[config.mk]
export PLATFORM = ihp-sg13g2
export DESIGN_NAME = rv_div_ctrl
export DESIGN_NICKNAME = d
export VERILOG_FILES = /design/src/rtl/rv_div_ctrl.sv
export SDC_FILE = /design/constraint.sdc
export NUM_CORES = 1
export LEC_CHECK = 0
export ABC_AREA = 0
export BUFFER_PORTS_ARGS = -buffer_cell sg13g2_buf_2
export CAP_MARGIN = 5
export CORE_ASPECT_RATIO = 1.75
export CORE_MARGIN = 20
export CORE_UTILIZATION = 54
export CTS_BUF_LIST = sg13g2_buf_2 sg13g2_buf_4 sg13g2_buf_8
export CTS_CLUSTER_SIZE = 4
export DETAILED_ROUTE_END_ITERATION = 6
export PLACE_DENSITY = 0.8
export SYNTH_ARGS = -nofsm -noshare
export SYNTH_HDL_FRONTEND = slang
export SYNTH_SLANG_ARGS = --single-unit
[constraint.sdc]
create_clock -name clk -period 2.8 [get_ports clk]
set_input_delay 0 -clock clk [delete_from_list [all_inputs] [get_ports clk]]
set_output_delay 0 -clock clk [all_outputs]
set_load 0.05 [all_outputs]
[src/rtl/rv_div_ctrl.sv]
// ============================================================================
// rv_div_ctrl
// ----------------------------------------------------------------------------
// Sequencer between the EX stage and a signed 64-bit radix-4 SRT divider core.
// It handles the RV64M DIV/DIVU/REM/REMU operations and their *W variants.
// Per request it:
//   - decodes the operation and prepares the operands (sign/zero extension
//     for word ops),
//   - answers divide-by-zero, signed overflow and unsigned divisors with the
//     MSB set directly, without starting the core,
//   - otherwise hands the operands to the core with a one-cycle vld&ready
//     handshake,
//   - runs one restoring step afterwards for unsigned dividends with the MSB
//     set,
//   - returns a single result on a valid/ready response port.
//
// Ports
//   clk, rstn            clock, asynchronous active-low reset
//   req_vld_i/req_rdy_o  request handshake
//   funct3_i, word_i     operation (100 DIV, 101 DIVU, 110 REM, 111 REMU), *W
//   op1_i, op2_i, tag_i  dividend, divisor, destination tag
//   flush_i              pipeline kill
//   resp_vld_o/resp_rdy_i, resp_data_o, resp_tag_o
//                        result handshake, result, tag
//   busy_o               controller is not idle
//   div_vld_o, div_op1_o, div_op2_o
//                        request to the divider core
//   div_quo_i, div_rem_i, div_ready_i
//                        divider core results and ready
// ============================================================================
module rv_div_ctrl #(
    parameter int XLEN  = 64,
    parameter int TAG_W = 5
) (
    input  logic             clk,
    input  logic             rstn,
    input  logic             req_vld_i,
    output logic             req_rdy_o,
    input  logic [2:0]       funct3_i,
    input  logic             word_i,
    input  logic [XLEN-1:0]  op1_i,
    input  logic [XLEN-1:0]  op2_i,
    input  logic [TAG_W-1:0] tag_i,
    input  logic             flush_i,
    output logic             resp_vld_o,
    input  logic             resp_rdy_i,
    output logic [XLEN-1:0]  resp_data_o,
    output logic [TAG_W-1:0] resp_tag_o,
    output logic             busy_o,
    output logic             div_vld_o,
    output logic [XLEN-1:0]  div_op1_o,
    output logic [XLEN-1:0]  div_op2_o,
    input  logic [XLEN-1:0]  div_quo_i,
    input  logic [XLEN-1:0]  div_rem_i,
    input  logic             div_ready_i
);

    typedef enum logic [2:0] {
        S_IDLE,
        S_ISSUE,
        S_BUSY,
        S_WAIT,
        S_FIX,
        S_RESP
    } state_e;

    // Most negative value of the prepared dividend: 64-bit, or a word value
    // after sign extension.
    localparam logic [XLEN-1:0] MIN_D = {1'b1, {(XLEN-1){1'b0}}};
    localparam logic [XLEN-1:0] MIN_W = {{(XLEN-31){1'b1}}, {31{1'b0}}};

    // Picks the quotient or the remainder. Word ops sign-extend bit 31 of
    // the picked value.
    function automatic logic [XLEN-1:0] select_result(
        input logic            rem_sel,
        input logic            word,
        input logic [XLEN-1:0] quo,
        input logic [XLEN-1:0] rem
    );
        logic [XLEN-1:0] v;
        v = rem_sel ? rem : quo;
        if (word) begin
            v = {{(XLEN-32){v[31]}}, v[31:0]};
        end
        return v;
    endfunction

    // ------------------------------------------------------------------
    // Registered state
    // ------------------------------------------------------------------
    state_e              state_q, state_d;
    logic                rdy_en_q;
    logic                rem_sel_q, rem_sel_d;
    logic                word_q, word_d;
    logic [TAG_W-1:0]    tag_q, tag_d;
    logic                fix_q, fix_d;
    logic                kill_q, kill_d;
    logic                a0_q, a0_d;
    logic [XLEN-2:0]     quo_q, quo_d;
    logic [XLEN-1:0]     rem_q, rem_d;
    logic [XLEN-1:0]     res_q, res_d;
    logic [XLEN-1:0]     div_op1_q, div_op1_d;
    logic [XLEN-1:0]     div_op2_q, div_op2_d;

    // ------------------------------------------------------------------
    // Operand preparation and fast-path detection on the incoming request
    // ------------------------------------------------------------------
    logic                is_uns;
    logic [XLEN-1:0]     a_prep;
    logic [XLEN-1:0]     b_prep;
    logic                b_zero;
    logic                sgn_ovf;
    logic                uns_big;
    logic                need_fix;
    logic                fast;
    logic [XLEN-1:0]     fast_quo;
    logic [XLEN-1:0]     fast_rem;
    logic                accept;
    logic                unused_funct3;

    // funct3[2] is always set for the divide group, so the decode ignores it.
    assign unused_funct3 = funct3_i[2];
    assign is_uns        = funct3_i[0];

    // Word ops use only the low 32 bits of each operand. They are extended
    // to 64 bits so that the signed 64-bit core gives the right answer.
    always_comb begin
        a_prep = op1_i;
        b_prep = op2_i;
        if (word_i) begin
            if (is_uns) begin
                a_prep = {{(XLEN-32){1'b0}}, op1_i[31:0]};
                b_prep = {{(XLEN-32){1'b0}}, op2_i[31:0]};
            end else begin
                a_prep = {{(XLEN-32){op1_i[31]}}, op1_i[31:0]};
                b_prep = {{(XLEN-32){op2_i[31]}}, op2_i[31:0]};
            end
        end
    end

    // The signed core cannot handle unsigned 64-bit values with the MSB set:
    //   - A large divisor gives a quotient of 0 or 1, decided here.
    //   - A large dividend is halved before it goes to the core, and the
    //     lost bit is restored in the FIX state.
    assign b_zero   = (b_prep == '0);
    assign sgn_ovf  = !is_uns && (a_prep == (word_i ? MIN_W : MIN_D)) && (b_prep == '1);
    assign uns_big  = is_uns && !word_i && b_prep[XLEN-1];
    assign need_fix = is_uns && !word_i && a_prep[XLEN-1] && !b_prep[XLEN-1];
    assign fast     = b_zero || sgn_ovf || uns_big;

    always_comb begin
        fast_quo = '0;
        fast_rem = a_prep;
        if (b_zero) begin
            fast_quo = '1;
            fast_rem = a_prep;
        end else if (sgn_ovf) begin
            fast_quo = a_prep;
            fast_rem = '0;
        end else begin
            fast_quo[0] = (a_prep >= b_prep);
            fast_rem    = fast_quo[0] ? (a_prep - b_prep) : a_prep;
        end
    end

    // ------------------------------------------------------------------
    // Final restoring step for halved unsigned dividends. The shifted
    // remainder needs 65 bits for the comparison. Its difference with B
    // always fits in 64 bits.
    // ------------------------------------------------------------------
    logic [XLEN:0]       fix_r;
    logic                fix_ge;
    logic [XLEN-1:0]     fix_quo;
    logic [XLEN-1:0]     fix_rem;

    assign fix_r   = {rem_q, a0_q};
    assign fix_ge  = (fix_r >= {1'b0, div_op2_q});
    assign fix_quo = {quo_q, fix_ge};
    assign fix_rem = fix_ge ? (fix_r[XLEN-1:0] - div_op2_q) : fix_r[XLEN-1:0];

    // ------------------------------------------------------------------
    // Handshake outputs
    // rdy_en_q holds req_rdy_o low during reset and for the first edge
    // after reset.
    // ------------------------------------------------------------------
    assign req_rdy_o   = (state_q == S_IDLE) && rdy_en_q && !flush_i;
    assign accept      = req_vld_i && req_rdy_o;
    assign div_vld_o   = (state_q == S_ISSUE) && !flush_i;
    assign resp_vld_o  = (state_q == S_RESP);
    assign busy_o      = (state_q != S_IDLE);
    assign resp_data_o = res_q;
    assign resp_tag_o  = tag_q;
    assign div_op1_o   = div_op1_q;
    assign div_op2_o   = div_op2_q;

    // ------------------------------------------------------------------
    // Next-state logic
    // A kill flag records a flush that arrives while the core is working.
    // The controller waits for the core to finish, then drops the result.
    // ------------------------------------------------------------------
    always_comb begin
        state_d   = state_q;
        rem_sel_d = rem_sel_q;
        word_d    = word_q;
        tag_d     = tag_q;
        fix_d     = fix_q;
        kill_d    = kill_q;
        a0_d      = a0_q;
        quo_d     = quo_q;
        rem_d     = rem_q;
        res_d     = res_q;
        div_op1_d = div_op1_q;
        div_op2_d = div_op2_q;

        case (state_q)
            S_IDLE: begin
                if (accept) begin
                    rem_sel_d = funct3_i[1];
                    word_d    = word_i;
                    tag_d     = tag_i;
                    kill_d    = 1'b0;
                    fix_d     = 1'b0;
                    if (fast) begin
                        res_d   = select_result(funct3_i[1], word_i, fast_quo, fast_rem);
                        state_d = S_RESP;
                    end else begin
                        div_op1_d = need_fix ? (a_prep >> 1) : a_prep;
                        div_op2_d = b_prep;
                        fix_d     = need_fix;
                        a0_d      = a_prep[0];
                        state_d   = S_ISSUE;
                    end
                end
            end

            S_ISSUE: begin
                if (flush_i) begin
                    state_d = S_IDLE;
                end else if (div_ready_i) begin
                    state_d = S_BUSY;
                end
            end

            S_BUSY: begin
                if (flush_i) begin
                    kill_d = 1'b1;
                end
                if (!div_ready_i) begin
                    state_d = S_WAIT;
                end
            end

            S_WAIT: begin
                if (div_ready_i) begin
                    if (kill_q || flush_i) begin
                        state_d = S_IDLE;
                    end else if (fix_q) begin
                        quo_d   = div_quo_i[XLEN-2:0];
                        rem_d   = div_rem_i;
                        state_d = S_FIX;
                    end else begin
                        res_d   = select_result(rem_sel_q, word_q, div_quo_i, div_rem_i);
                        state_d = S_RESP;
                    end
                end else if (flush_i) begin
                    kill_d = 1'b1;
                end
            end

            S_FIX: begin
                if (kill_q || flush_i) begin
                    state_d = S_IDLE;
                end else begin
                    res_d   = select_result(rem_sel_q, word_q, fix_quo, fix_rem);
                    state_d = S_RESP;
                end
            end

            S_RESP: begin
                if (flush_i || resp_rdy_i) begin
                    state_d = S_IDLE;
                end
            end

            default: begin
                state_d = S_IDLE;
            end
        endcase
    end

    // ------------------------------------------------------------------
    // State registers
    // ------------------------------------------------------------------
    always_ff @(posedge clk or negedge rstn) begin
        if (!rstn) begin
            state_q   <= S_IDLE;
            rdy_en_q  <= 1'b0;
            rem_sel_q <= 1'b0;
            word_q    <= 1'b0;
            tag_q     <= '0;
            fix_q     <= 1'b0;
            kill_q    <= 1'b0;
            a0_q      <= 1'b0;
            quo_q     <= '0;
            rem_q     <= '0;
            res_q     <= '0;
            div_op1_q <= '0;
            div_op2_q <= '0;
        end else begin
            state_q   <= state_d;
            rdy_en_q  <= 1'b1;
            rem_sel_q <= rem_sel_d;
            word_q    <= word_d;
            tag_q     <= tag_d;
            fix_q     <= fix_d;
            kill_q    <= kill_d;
            a0_q      <= a0_d;
            quo_q     <= quo_d;
            rem_q     <= rem_d;
            res_q     <= res_d;
            div_op1_q <= div_op1_d;
            div_op2_q <= div_op2_d;
        end
    end

endmodule

## After elaboration in Yosys (flattened, before gate mapping)

Cells that the tools add are included.

- Add/subtract/negate cells: 2
- Order comparisons: 2
- Equality and inequality tests: 17
- Multiplexer cells: 42
- Bitwise gates (word level): 2
- Reduce and logical (&&, ||, !) cells: 29

Operators with widths:

| operator | count |
|---|---|
| 2-to-1 mux 64 bit | 22 |
| case mux 64 bit (3 select lines) | 1 |
| subtractor 64 bit | 2 |
| 2-to-1 mux 63 bit | 2 |
| >= comparator 65 x 64 -> 1 bit | 1 |
| equality test 64 bit | 1 |
| equality test 64 bit, second input constant | 1 |
| >= comparator 64 bit | 1 |
| zero test 64 bit | 1 |
| 2-to-1 mux 3 bit | 9 |
| case mux 3 bit (6 select lines) | 1 |
| inequality test 2 bit, second input constant | 8 |
| logical AND 1 bit | 10 |
| nonzero test 3 bit | 3 |
| AND reduction 7 bit | 1 |
| equality test 3 x 2 -> 1 bit, second input constant | 2 |
| equality test 3 bit, second input constant | 2 |
| 2-to-1 mux 1 bit | 6 |
| AND reduction 3 bit | 2 |
| AND reduction 5 bit | 1 |
| zero test 1 bit | 4 |
| logical OR 1 bit | 4 |
| AND reduction 4 bit | 1 |
| equality test 3 x 1 -> 1 bit, second input constant | 1 |
| 6 further kinds | 7 |

- Register bits after elaboration: 333
- Output and inout bits: 201
- Word-level logic and storage cells: 107

## Longest topological paths before layout

Gate-level depths: netlist of the first run.

- Depth after elaboration: 12
- Mapped depth: 27
- Depth with buffers taken out: 19

## Worst setup path after synthesis of the first run

OpenSTA, ideal clock, no wires.

- Kind: flip-flop to flip-flop
- Start: reg div_op2_q[1] (netlist: div_op2_o[1])
- End: reg res_q[51] (netlist: resp_data_o[51])
- Library setup time: 127 ps
- Arrival: 2778 ps
- Data required time: 2673 ps
- Slack: -105 ps
- Cell stages (with the launch flop): 21
- Path buffers: 1
- Clock period less this slack: 2905 ps
- Path through: dfrbpq_1 buf_8 nand2b_1 a221oi_1 nor4_1 nor4_2 a22oi_1 a21o_1 a221oi_1 nor2_2 o21ai_1 a21oi_2 o21ai_1 a21o_2 a21oi_2 a21oi_2 xor2_1 nand2_1 xor2_1 a21o_1 a22oi_1

- Cells in the longest elaborated chain, start to end: 6
- Elaborated cells between the ends (all ways): 7
- Those cells by class: 1 x add/sub; 1 x order compare; 5 x mux

Ends and longest elaborated chain:

| item | line | text |
|---|---|---|
| start: declaration | 103 | `logic [XLEN-1:0] div_op2_q, div_op2_d;` |
| start signal: assignment | 322 | `div_op2_q <= div_op2_d;` |
| subtractor 64 bit or >= comparator 65 x 64 -> 1 bit (tied branches) | 179, 177 |  |
| 2-to-1 mux 64 bit (*) | 179 | `assign fix_rem = fix_ge ? (fix_r[XLEN-1:0] - div_op2_q) : fix_r[XLEN-1:0];` |
| 2-to-1 mux 64 bit (*) | 81 | `v = rem_sel ? rem : quo;` |
| 2-to-1 mux 64 bit (*) | 82 | `if (word) begin` |
| 2-to-1 mux 64 bit (*) | 271 | `if (kill_q \|\| flush_i) begin` |
| case mux 64 bit (3 select lines) (*) | 215 | `case (state_q)` |
| end signal: assignment | 320 | `res_q <= res_d;` |
| end: declaration | 101 | `logic [XLEN-1:0] res_q, res_d;` |

Mark *: on every way between the ends. The rest lies on a longest branch, timed or not. The select of a mux whose other input is x is not followed.
A chain may end at the register's enable or synchronous reset.

## Worst setup path after layout of the first run

- Start: reg div_op2_q[13] (netlist: div_op2_o[13])
- End: reg res_q[14] (netlist: resp_data_o[14])

Same word-level chain as after synthesis.

==> results of run 1 <==
==> metrics by stage <==
stage | utilization, % | hold WS, ps | area [µm²] | power (mW)
final | 73.05 | 48.88 | 65200 | 27.76
after CTS | 72.04 | 0.6975 | 64300 | 26.34
after floorplan | - | 79.12 | 48850 | 16.92
after global routing | 73.05 | -13.89 | 65200 | 28.68
after detailed placement | 64.32 | 163.7 | 57410 | 21.06
after global placement | 64.29 | 168.5 | 57380 | 20.82
==> report_power, final <==
group	switching, mW	internal [mW]
Sequential	0.983	8.52
Combinational	8.48	4.96
Clock	1.79	3.03
==> cells in the mapped netlist, types with 52 or more instances <==
master	instances	area, µm²
nand2_1	411	2983
inv_1	172	936.2
buf_1	376	2729
a22oi_1	66	716.0
nor2b_1	105	952.6
xnor2_1	182	2642
a21oi_1	310	2812
nand2b_1	125	1134
dfrbpq_1	333	16310
a221oi_1	101	1466
xor2_1	95	1379
and2_1	68	616.9
nor2_1	281	2039
mux2_1	187	3393
nor4_1	57	620.5
a21o_1	55	698.5
nor3_1	52	471.7
nand3_1	74	671.3
o21ai_1	403	3656
==> placed cells by master (no fill, tap or decap), types with 164 or more instances in the layout <==
cell and n:
mux2_1 187, a21oi_1 290, inv_1 170, nand2_1 381, nor2_1 274, buf_8 164, o21ai_1 403, dlygate4sd3_1 184
buf_1 882, dfrbpq_1 318, xnor2_1 182, buf_2 605
==> sequential cells by signal (all words and copies together), names as in the netlist <==
signal,count
rem_q,64
div_op1_o,64
resp_data_o,64
word_q,1
quo_q,63
div_op2_o,64
state_q,3
resp_tag_o,5
rdy_en_q,1
fix_q,1
kill_q,1
rem_sel_q,1
a0_q,1
==> path summary, 6_finish.rpt <==
check	start	endpoint	slack, ps	depth (start not counted)
min in group asynchronous	rstn	resp_data_o[17]	80	2
setup reg to reg	div_op2_o[13]	resp_data_o[14]	-500	36
hold reg to reg	div_op1_o[52]	div_op1_o[52]	280	2
hold / removal	word_i	div_op1_o[34]	50	4
setup / recovery	div_op2_o[13]	resp_data_o[14]	-500	36
max in group asynchronous	rstn	rem_q[25]	1830	5
==> per-layer routing <==
layer	wire length (µm)	up-vias	share of wire (%)
Metal1	-	15530	-
Metal2	82740	16260	44
Metal5	576	-	0.31
Metal3	64890	3796	34
Metal4	40180	107	21
==> kinds of logic after synthesis <==
| logic type | share of synthesized area, % |
|---|---|
| AND/OR/NAND/NOR | 22.77 |
| AO/OA/AOI/OAI | 19.44 |
| buffers and inverters | 9.188 |
| flip-flops | 33.41 |
| XOR/XNOR | 8.233 |
| multiplexers | 6.948 |
| other | 0.01486 |
==> cell type report <==
cell class                 instances  area [µm²]
multi-input combinational       2721       28410
sequential                       333       16340
tie                                1       7.258
clock buffer                     126        2783
fill                            3945       24050
timing repair buffer            1737       16690
inverter                         172       952.6
clock inverter                     2       12.70
==> timing repair <==
action,4_1_cts,5_1_grt
endpoints found under the setup margin,64,91
resized for setup,42,107
setup buffers,121,57
hold endpoints to repair,219,0
pin swaps,44,131
hold buffers,184,0
==> worst min-delay path: cells and delay by family <==
kind / cells / cell delay, ps
AOI/OAI and AO/OA: 2 / 150
buffers and inverters: 1 / 90
and+or+nand+nor: 1 / 130
==> impl_metrics.env, run 1 <==
export IMPL_synth_net_count=3943
export IMPL_cp_end_kind="flip-flop"
export IMPL_ioPinCount=472
export IMPL_critPathTopFamily="buffers and inverters"
export IMPL_crit_type="flip-flop to flip-flop"
export IMPL_dr_pass1_iters=5
export IMPL_hpwl_mm=139.1
export IMPL_syn_avg_cell_area_um2=13.30
export IMPL_tightest_slew_ps=608.1
export IMPL_grt_pass1_wl_mm=257.7
export IMPL_setup_viol=64
export IMPL_clk_pin_slew_ps=30
export IMPL_rsz0062_at_grt="yes"
export IMPL_drive_above_1_share_pct=17.89
export IMPL_crit_top_cell="buf_1"
export IMPL_busiest_layer="Metal2"
export IMPL_drtIter0Drc=4241
export IMPL_cp_required_ps=3040
export IMPL_fin_crit_ps=3297
export IMPL_use_metal3_pct=23.99
export IMPL_max_freq_mhz=303.3
export IMPL_core_area_mm2=0.08925
export IMPL_gr_usage_metal4_pct=8.188
export IMPL_p_leak_nw=2041
export IMPL_via_count=35693
export IMPL_grt_overflow=0
export IMPL_slew_headroom_pct=75.75
export IMPL_cts_root_buf="buf_8"
export IMPL_ys_seq_area_share_pct=33.41
export IMPL_post_route_drc_count=0
export IMPL_placed_cells=4637
export IMPL_drv_cap=0
export IMPL_critPathMaxFanout=4
export IMPL_die_w_um=267.3
export IMPL_finalClockSkew_ps=24.84
export IMPL_synth_distinct_cells=36
export IMPL_fin_nets=5338
export IMPL_cts_buffers=101
export IMPL_die_height_um=437.8
export IMPL_grt_pass1_vias=31227
export IMPL_drt_total_wl_mm=188.4
export IMPL_grt_use_metal2_pct=51.07
export IMPL_synth_area_mm2=0.04884
export IMPL_detail_route_antenna_nets=0
export IMPL_gp_congestion=0.6412
export IMPL_fin_ws_ps=-497.4
export IMPL_hp_class="input pin to flip-flop"
export IMPL_violations="fanout limit, setup timing"
export IMPL_slew_violations=0
export IMPL_start_util_pct=54.72
export IMPL_cp_buffers_inverters=28
export IMPL_timing_setup_tns_ps=-17160
export IMPL_start_kind="flip-flop"
export IMPL_p_per_area_mw_per_mm2=425.7
export IMPL_min_period_over_period_pct=117.8
export IMPL_antenna_found_initial=0
export IMPL_fin_cells=5092
export IMPL_slowest_stage="dfrbpq_2"
export IMPL_drv_fanout=1
export IMPL_clkLatencyLatePin_ps=370
export IMPL_antenna_cells=0
export IMPL_h_tree_depth=4
export IMPL_critical_path_max_stage_delay_ps=220
export IMPL_hold_viol=0
export IMPL_portBuffers=470
export IMPL_cts_tree="done"
export IMPL_status="finished, violations left"
export IMPL_yosysWarnings=1
export IMPL_grt_usage_pct=19.80
export IMPL_nWellTaps=0
export IMPL_clock_sinks=333
export IMPL_avgRoutedWirePerCell_um=37.00
export IMPL_fp_row_count=104
export IMPL_die_area_mm2=0.1170
export IMPL_dpl_worst_slack_ps=-448.6
export IMPL_cp_arrival_ps=3540
export IMPL_clk_path_buf_depth=3
export IMPL_ys_seq_elements=333
export IMPL_syn_inst=3672
export IMPL_synthFlopType="dfrbpq_1"
export IMPL_grt_start_max_net_pins=17
export IMPL_via_per_inst=7.010
export IMPL_area_delta_synth_final_pct=33.52
export IMPL_peakVddDrop_mv=15.09
Note: power is estimated with default switching activity, not from simulation.
==> run 2, diff against run 1 <==
Settings changed: PLACE_DENSITY 0.8 to 0.86.
==> run 2 against run 1 <==
Against the previous run:
- the flow still finishes with violations (fanout limit, setup timing)
- clock skew about the same
- cell area decreased by 0.55%
- die area did not move
- largest cell class unchanged
- largest power group unchanged
==> impl_metrics.env, run 2 (synthesis results as in run 1) <==
export IMPL_start_kind="flip-flop"
export IMPL_min_period_over_period_pct=124.6
export IMPL_crit_end="resp_data_o[54]"
export IMPL_clock_sinks=333
export IMPL_whs_ps=30.73
export IMPL_die_w_um=267.3
export IMPL_nWellTaps=0
export IMPL_r2r_end="resp_data_o[54]"
export IMPL_core_area_mm2=0.08925
export IMPL_gp_congestion=0.6352
export IMPL_violations="fanout limit, setup timing"
export IMPL_fin_ws_ps=-687.9
export IMPL_ioPinCount=472
export IMPL_worstReg2RegStart="div_op2_o[12]"
export IMPL_slew_headroom_pct=76.93
export IMPL_setup_viol=64
export IMPL_slew_violations=0
export IMPL_fp_row_count=104
export IMPL_cp_required_ps=3010
export IMPL_critPathMaxFanout=7
export IMPL_portBuffers=470
export IMPL_via_count=37367
export IMPL_grt_pass1_wl_mm=269.2
export IMPL_hpwl_mm=138.7
export IMPL_drt_total_wl_mm=199.4
export IMPL_detail_route_antenna_nets=0
export IMPL_r2r_setup_slack_ps=-690
export IMPL_post_route_drc_count=0
export IMPL_cts_buffers=101
export IMPL_r2r_cells=22
export IMPL_die_area_mm2=0.1170
export IMPL_drv_cap=0
export IMPL_fin_nets=5302
export IMPL_rsz0062_at_grt="yes"
export IMPL_clk_path_buf_depth=3
export IMPL_timing_setup_tns_ps=-36430
export IMPL_clkLatencyLatePin_ps=380
export IMPL_antenna_cells=0
export IMPL_hp_class="input pin to flip-flop"
export IMPL_tightest_slew_ps=578.5
export IMPL_via_per_inst=7.396
export IMPL_grt_start_max_net_pins=17
export IMPL_grt_pass1_vias=32426
export IMPL_layout_commonest_cell="buf_1"
export IMPL_cts_tree="done"
export IMPL_fillCellCount=3792
export IMPL_grt_overflow=0
export IMPL_crit_type="flip-flop to flip-flop"
export IMPL_worstHoldStart="op2_i[30]"
export IMPL_die_height_um=437.8
export IMPL_start_util_pct=54.72
export IMPL_avgRoutedWirePerCell_um=39.47
export IMPL_finalClockSkew_ps=24.94
export IMPL_grt_usage_pct=20.74
export IMPL_final_cell_mix="858 x buf_1, 596 x buf_2, 403 x o21ai_1"
export IMPL_clk_pin_slew_ps=30
export IMPL_fin_crit_ps=3488
export IMPL_drive_above_1_share_pct=17.56
export IMPL_cp_startpoint="div_op2_o[12]"
export IMPL_area_delta_synth_final_pct=32.78
export IMPL_drtIter0Drc=4681
export IMPL_drv_fanout=1
export IMPL_cts_root_buf="buf_8"
export IMPL_peakVddDrop_mv=11.10
export IMPL_dr_pass1_iters=5
export IMPL_max_freq_mhz=286.7
export IMPL_h_tree_depth=4
export IMPL_status="finished, violations left"
export IMPL_antenna_found_initial=1
export IMPL_p_leak_nw=2096
export IMPL_cp_end_kind="flip-flop"
export IMPL_cp_arrival_ps=3700
export IMPL_hold_viol=0
export IMPL_p_per_area_mw_per_mm2=432.6
[run 2: changes by cell type in the layout (fill, tap and decap cells not counted), moves of 5 or more]
cell / previous run / this run
buf_1: 882 / 858
buf_2: 605 / 596
buf_8: 164 / 150
nand2_1: 381 / 376
nand2_2: 32 / 37
[run 2: worst min path at each step]
stage                     cells after the start            end  slack (ps)
after floorplan                               1         kill_q          80
after global placement                        2         kill_q         160
after detailed placement                      2         kill_q         170
after CTS                                     3  div_op2_o[11]           2
after global routing                          3  div_op2_o[30]           3
final                                         3  div_op2_o[30]          30
[run 2: final cells by class]
cell class              instances  area, µm²  area share, %
repair buffers               1701      16380          25.26
clock buffers                 122       2747          4.236
clock inverters                 2      12.70        0.01959
multi-input cells            2721      28420          43.82
flip-flops and latches        333      16340          25.19
inverters                     172      948.9          1.463
tie cells                       1      7.258        0.01119
[run 2: timing repair]
item	CTS	global route
setup buffers	67	27
hold buffers	184	4
endpoints found under the setup margin	64	75
pin swaps	113	91
gates resized for setup	84	72
endpoints found under the hold margin	214	4
[run 2: per-stage QoR]
step / setup WS [ps] / area, µm² / util, % / total power, mW / std cells
2_1_floorplan: 5.288 / 48850 / - / 16.92 / 3672
3_3_place_gp: -140.7 / 57300 / 64.20 / 20.75 / 4658
3_5_place_dp: -261.6 / 57330 / 64.23 / 21.04 / 4661
4_1_cts: -139.8 / 64170 / 71.89 / 26.43 / 5034
5_1_grt: -740.0 / 64840 / 72.65 / 28.79 / 5052
6_report: -687.9 / 64840 / 72.65 / 28.05 / 5052
[run 2: per-layer routing]
layer   part of all wire [%]  GRT usage (%)  up-vias  routed length (µm)
Metal4                    24          10.44      388               48290
Metal5                   1.0         0.2135        -                2067
Metal3                    34          24.68     4620               67620
Metal2                    41          51.93    16912               81430
Metal1                     -              -    15447                   -
[run 2: worst max-delay path: stages (launching register included)]
cell,delay (ps)
dfrbpq_1,230
xor2_1,130
nor4_2,200
nand3_1,270
nor4_2,240
nand3_1,140
o21ai_1,90
a221oi_1,100
buf_2,140
nor2b_2,80
nor2_2,60
a221oi_1,220
a22oi_1,130
a221oi_1,240
buf_2,170
a21o_1,120
nand4_1,170
inv_1,80
a21oi_2,90
buf_2,110
and2_2,110
buf_8,90
a22oi_1,100
[run 2: report_power, final]
group	switching (mW)	internal, mW
clock network	1.83	3.01
registers	0.976	8.51
logic	8.81	4.91
==> run 3, diff against run 2 <==
==> constraint.sdc (replaced) <==
create_clock -name clk -period 2.8 [get_ports clk]
set_input_delay 0 -clock clk [delete_from_list [all_inputs] [get_ports clk]]
set_output_delay 0 -clock clk [all_outputs]
set_load 0.02 [all_outputs]
==> run 3 against run 2 <==
Against the previous run:
- the run still ends with fanout limit, setup timing unresolved
- die area unchanged
- largest power group unchanged
- register-to-register slack got worse by 50 ps
- combinational power decreased by 12%
- highest routed layer unchanged
- wire length increased by 0.47%
- sequential power increased by 0.8%
- setup slack got worse by 52 ps
- critical path depth increased by 1
- worst hold slack improved by 0.81 ps
- cell area decreased by 0.79%
==> impl_metrics.env, run 3 (synthesis results as in run 1) <==
export IMPL_status="finished, violations left"
export IMPL_violations="fanout limit, setup timing"
export IMPL_worstReg2RegStart="div_op2_o[11]"
export IMPL_wl_metal2_mm=82.18
export IMPL_hpwl_mm=137.4
export IMPL_cp_end_kind="flip-flop"
export IMPL_cp_cell_sequence="buf_2 > nand2b_2 > nor2_1 > o21ai_1 > a221oi_1 > a21oi_1 > o21ai_1 > a221oi_1 > buf_2 > nor2b_2 > nor2_2 > a221oi_1 > a22oi_1 > a221oi_1 > buf_2 > buf_16 > buf_1 > buf_8 > nand3_1 > xor2_1 > a21oi_1 > a221oi_1 > o21ai_1"
export IMPL_die_area_mm2=0.1170
export IMPL_via_per_inst=7.396
export IMPL_grt_pass1_wl_mm=270.9
export IMPL_peakVddDrop_mv=11.94
export IMPL_max_freq_mhz=282.5
export IMPL_drv_cap=0
export IMPL_r2r_end="resp_data_o[10]"
export IMPL_cp_buffers_inverters=6
export IMPL_die_height_um=437.8
export IMPL_hp_class="input pin to flip-flop"
export IMPL_dr_pass1_iters=6
export IMPL_tightest_slew_ps=743.2
export IMPL_timing_setup_tns_ps=-37990
export IMPL_cp_arrival_ps=3770
export IMPL_crit_top_cell="a221oi_1"
export IMPL_cts_root_buf="buf_8"
export IMPL_fin_ws_ps=-740.2
export IMPL_drive_above_1_share_pct=17.21
export IMPL_clkLatencyLatePin_ps=380
export IMPL_crit_type="flip-flop to flip-flop"
export IMPL_total_power_mw=26.42
export IMPL_min_period_over_period_pct=126.4
export IMPL_wl_metal3_mm=67.31
export IMPL_layout_commonest_cell="buf_1"
export IMPL_critPathTopFamily="compound AO/OA/AOI/OAI gates"
export IMPL_cts_tree="done"
export IMPL_p_per_area_mw_per_mm2=410.7
export IMPL_fin_crit_ps=3540
export IMPL_r2r_cells=23
export IMPL_ioPinCount=472
export IMPL_die_w_um=267.3
export IMPL_avgRoutedWirePerCell_um=39.77
export IMPL_clk_pin_slew_ps=30
export IMPL_detail_route_antenna_nets=0
export IMPL_h_tree_depth=4
export IMPL_r2r_setup_slack_ps=-740
export IMPL_nWellTaps=0
export IMPL_final_cell_mix="854 x buf_1, 600 x buf_2, 403 x o21ai_1"
export IMPL_clock_sinks=333
export IMPL_finalClockSkew_ps=30.16
export IMPL_whs_ps=31.54
export IMPL_grt_start_max_net_pins=17
export IMPL_core_area_mm2=0.08925
export IMPL_fp_row_count=104
export IMPL_hold_viol=0
export IMPL_grt_usage_pct=20.87
export IMPL_portBuffers=470
export IMPL_dpl_worst_slack_ps=-306.7
export IMPL_grt_pass1_vias=32739
export IMPL_grt_overflow=0
export IMPL_start_kind="flip-flop"
export IMPL_slew_headroom_pct=70.36
export IMPL_rsz0062_at_grt="yes"
export IMPL_dr_wl_metal4_mm=48.73
export IMPL_post_dp_cell_area_mm2=0.05712
export IMPL_antenna_cells=0
export IMPL_whs_path_depth=3
export IMPL_drtIter0Drc=5226
export IMPL_slew_violations=0
export IMPL_post_route_drc_count=0
export IMPL_drt_total_wl_mm=200.3
export IMPL_worstHoldStart="op2_i[28]"
export IMPL_drv_fanout=1
export IMPL_slowest_stage="a221oi_1"
export IMPL_via_count=37255
export IMPL_cts_buffers=101
export IMPL_critPathMaxFanout=7
export IMPL_final_area_mm2=0.06433
export IMPL_antenna_found_initial=0
export IMPL_setup_viol=64
export IMPL_whs_endpoint="div_op2_o[28]"
export IMPL_p_leak_nw=2128
export IMPL_area_delta_synth_final_pct=31.72
export IMPL_cp_required_ps=3030
export IMPL_clk_path_buf_depth=3
export IMPL_start_util_pct=54.72
export IMPL_fin_nets=5296
export IMPL_gp_congestion=0.6297
export IMPL_critical_path_max_stage_delay_ps=240
## run 3: layout make-up
class,instances,area (µm²)
flip-flops and latches,333,16330
repair buffers,1695,16010
clock inverters,2,12.70
tie cells,1,7.258
clock buffers,113,2665
fillers,3771,24930
inverters,172,936.2
multi-input cells,2721,28360
## run 3: worst min-delay path, delay by kind of cell
family	cells	cell delay [ps]
multiplexers	1	120
buffers and inverters	2	220
## run 3: where the power goes
| group | switching (mW) | total [mW] | internal, mW |
|---|---|---|---|
| clock network | 1.80 | 4.75 | 2.95 |
| registers | 1.06 | 9.57 | 8.51 |
| logic | 7.32 | 12.1 | 4.78 |
## run 3: routing by layer
layer	track usage (%)	part of all wire, %	vias up
Metal5	0.2310	1.1	-
Metal4	11.16	24	354
Metal1	-	-	15398
Metal3	24.64	34	4641
Metal2	51.80	41	16862
## run 3: worst max path at each step
stage	from	end	slack [ps]	depth (start not counted)
final	div_op2_o[11]	resp_data_o[10]	-740	23
after global routing	div_op2_o[11]	resp_data_o[57]	-780	23
after CTS	rem_q[0]	resp_data_o[60]	-90	24
after detailed placement	rem_q[4]	resp_data_o[49]	-310	20
after global placement	div_op2_o[5]	resp_data_o[60]	-230	23
after floorplan	div_op2_o[1]	resp_data_o[51]	10	20
## run 3: repair_timing
item                                    in CTS  in global routing
gates resized for setup                     64                 56
hold buffers                               183                  1
pin swaps                                   80                 72
endpoints found under the hold margin      219                  1
endpoints found under the setup margin      64                 65
setup buffers                               86                 35
## run 3: per-stage QoR
step                      utilization [%]  std cells
after floorplan                         -       3672
after global placement              63.99       4629
after detailed placement            64.00       4631
after CTS                           71.48       5010
after global routing                72.07       5037
final                               72.07       5037
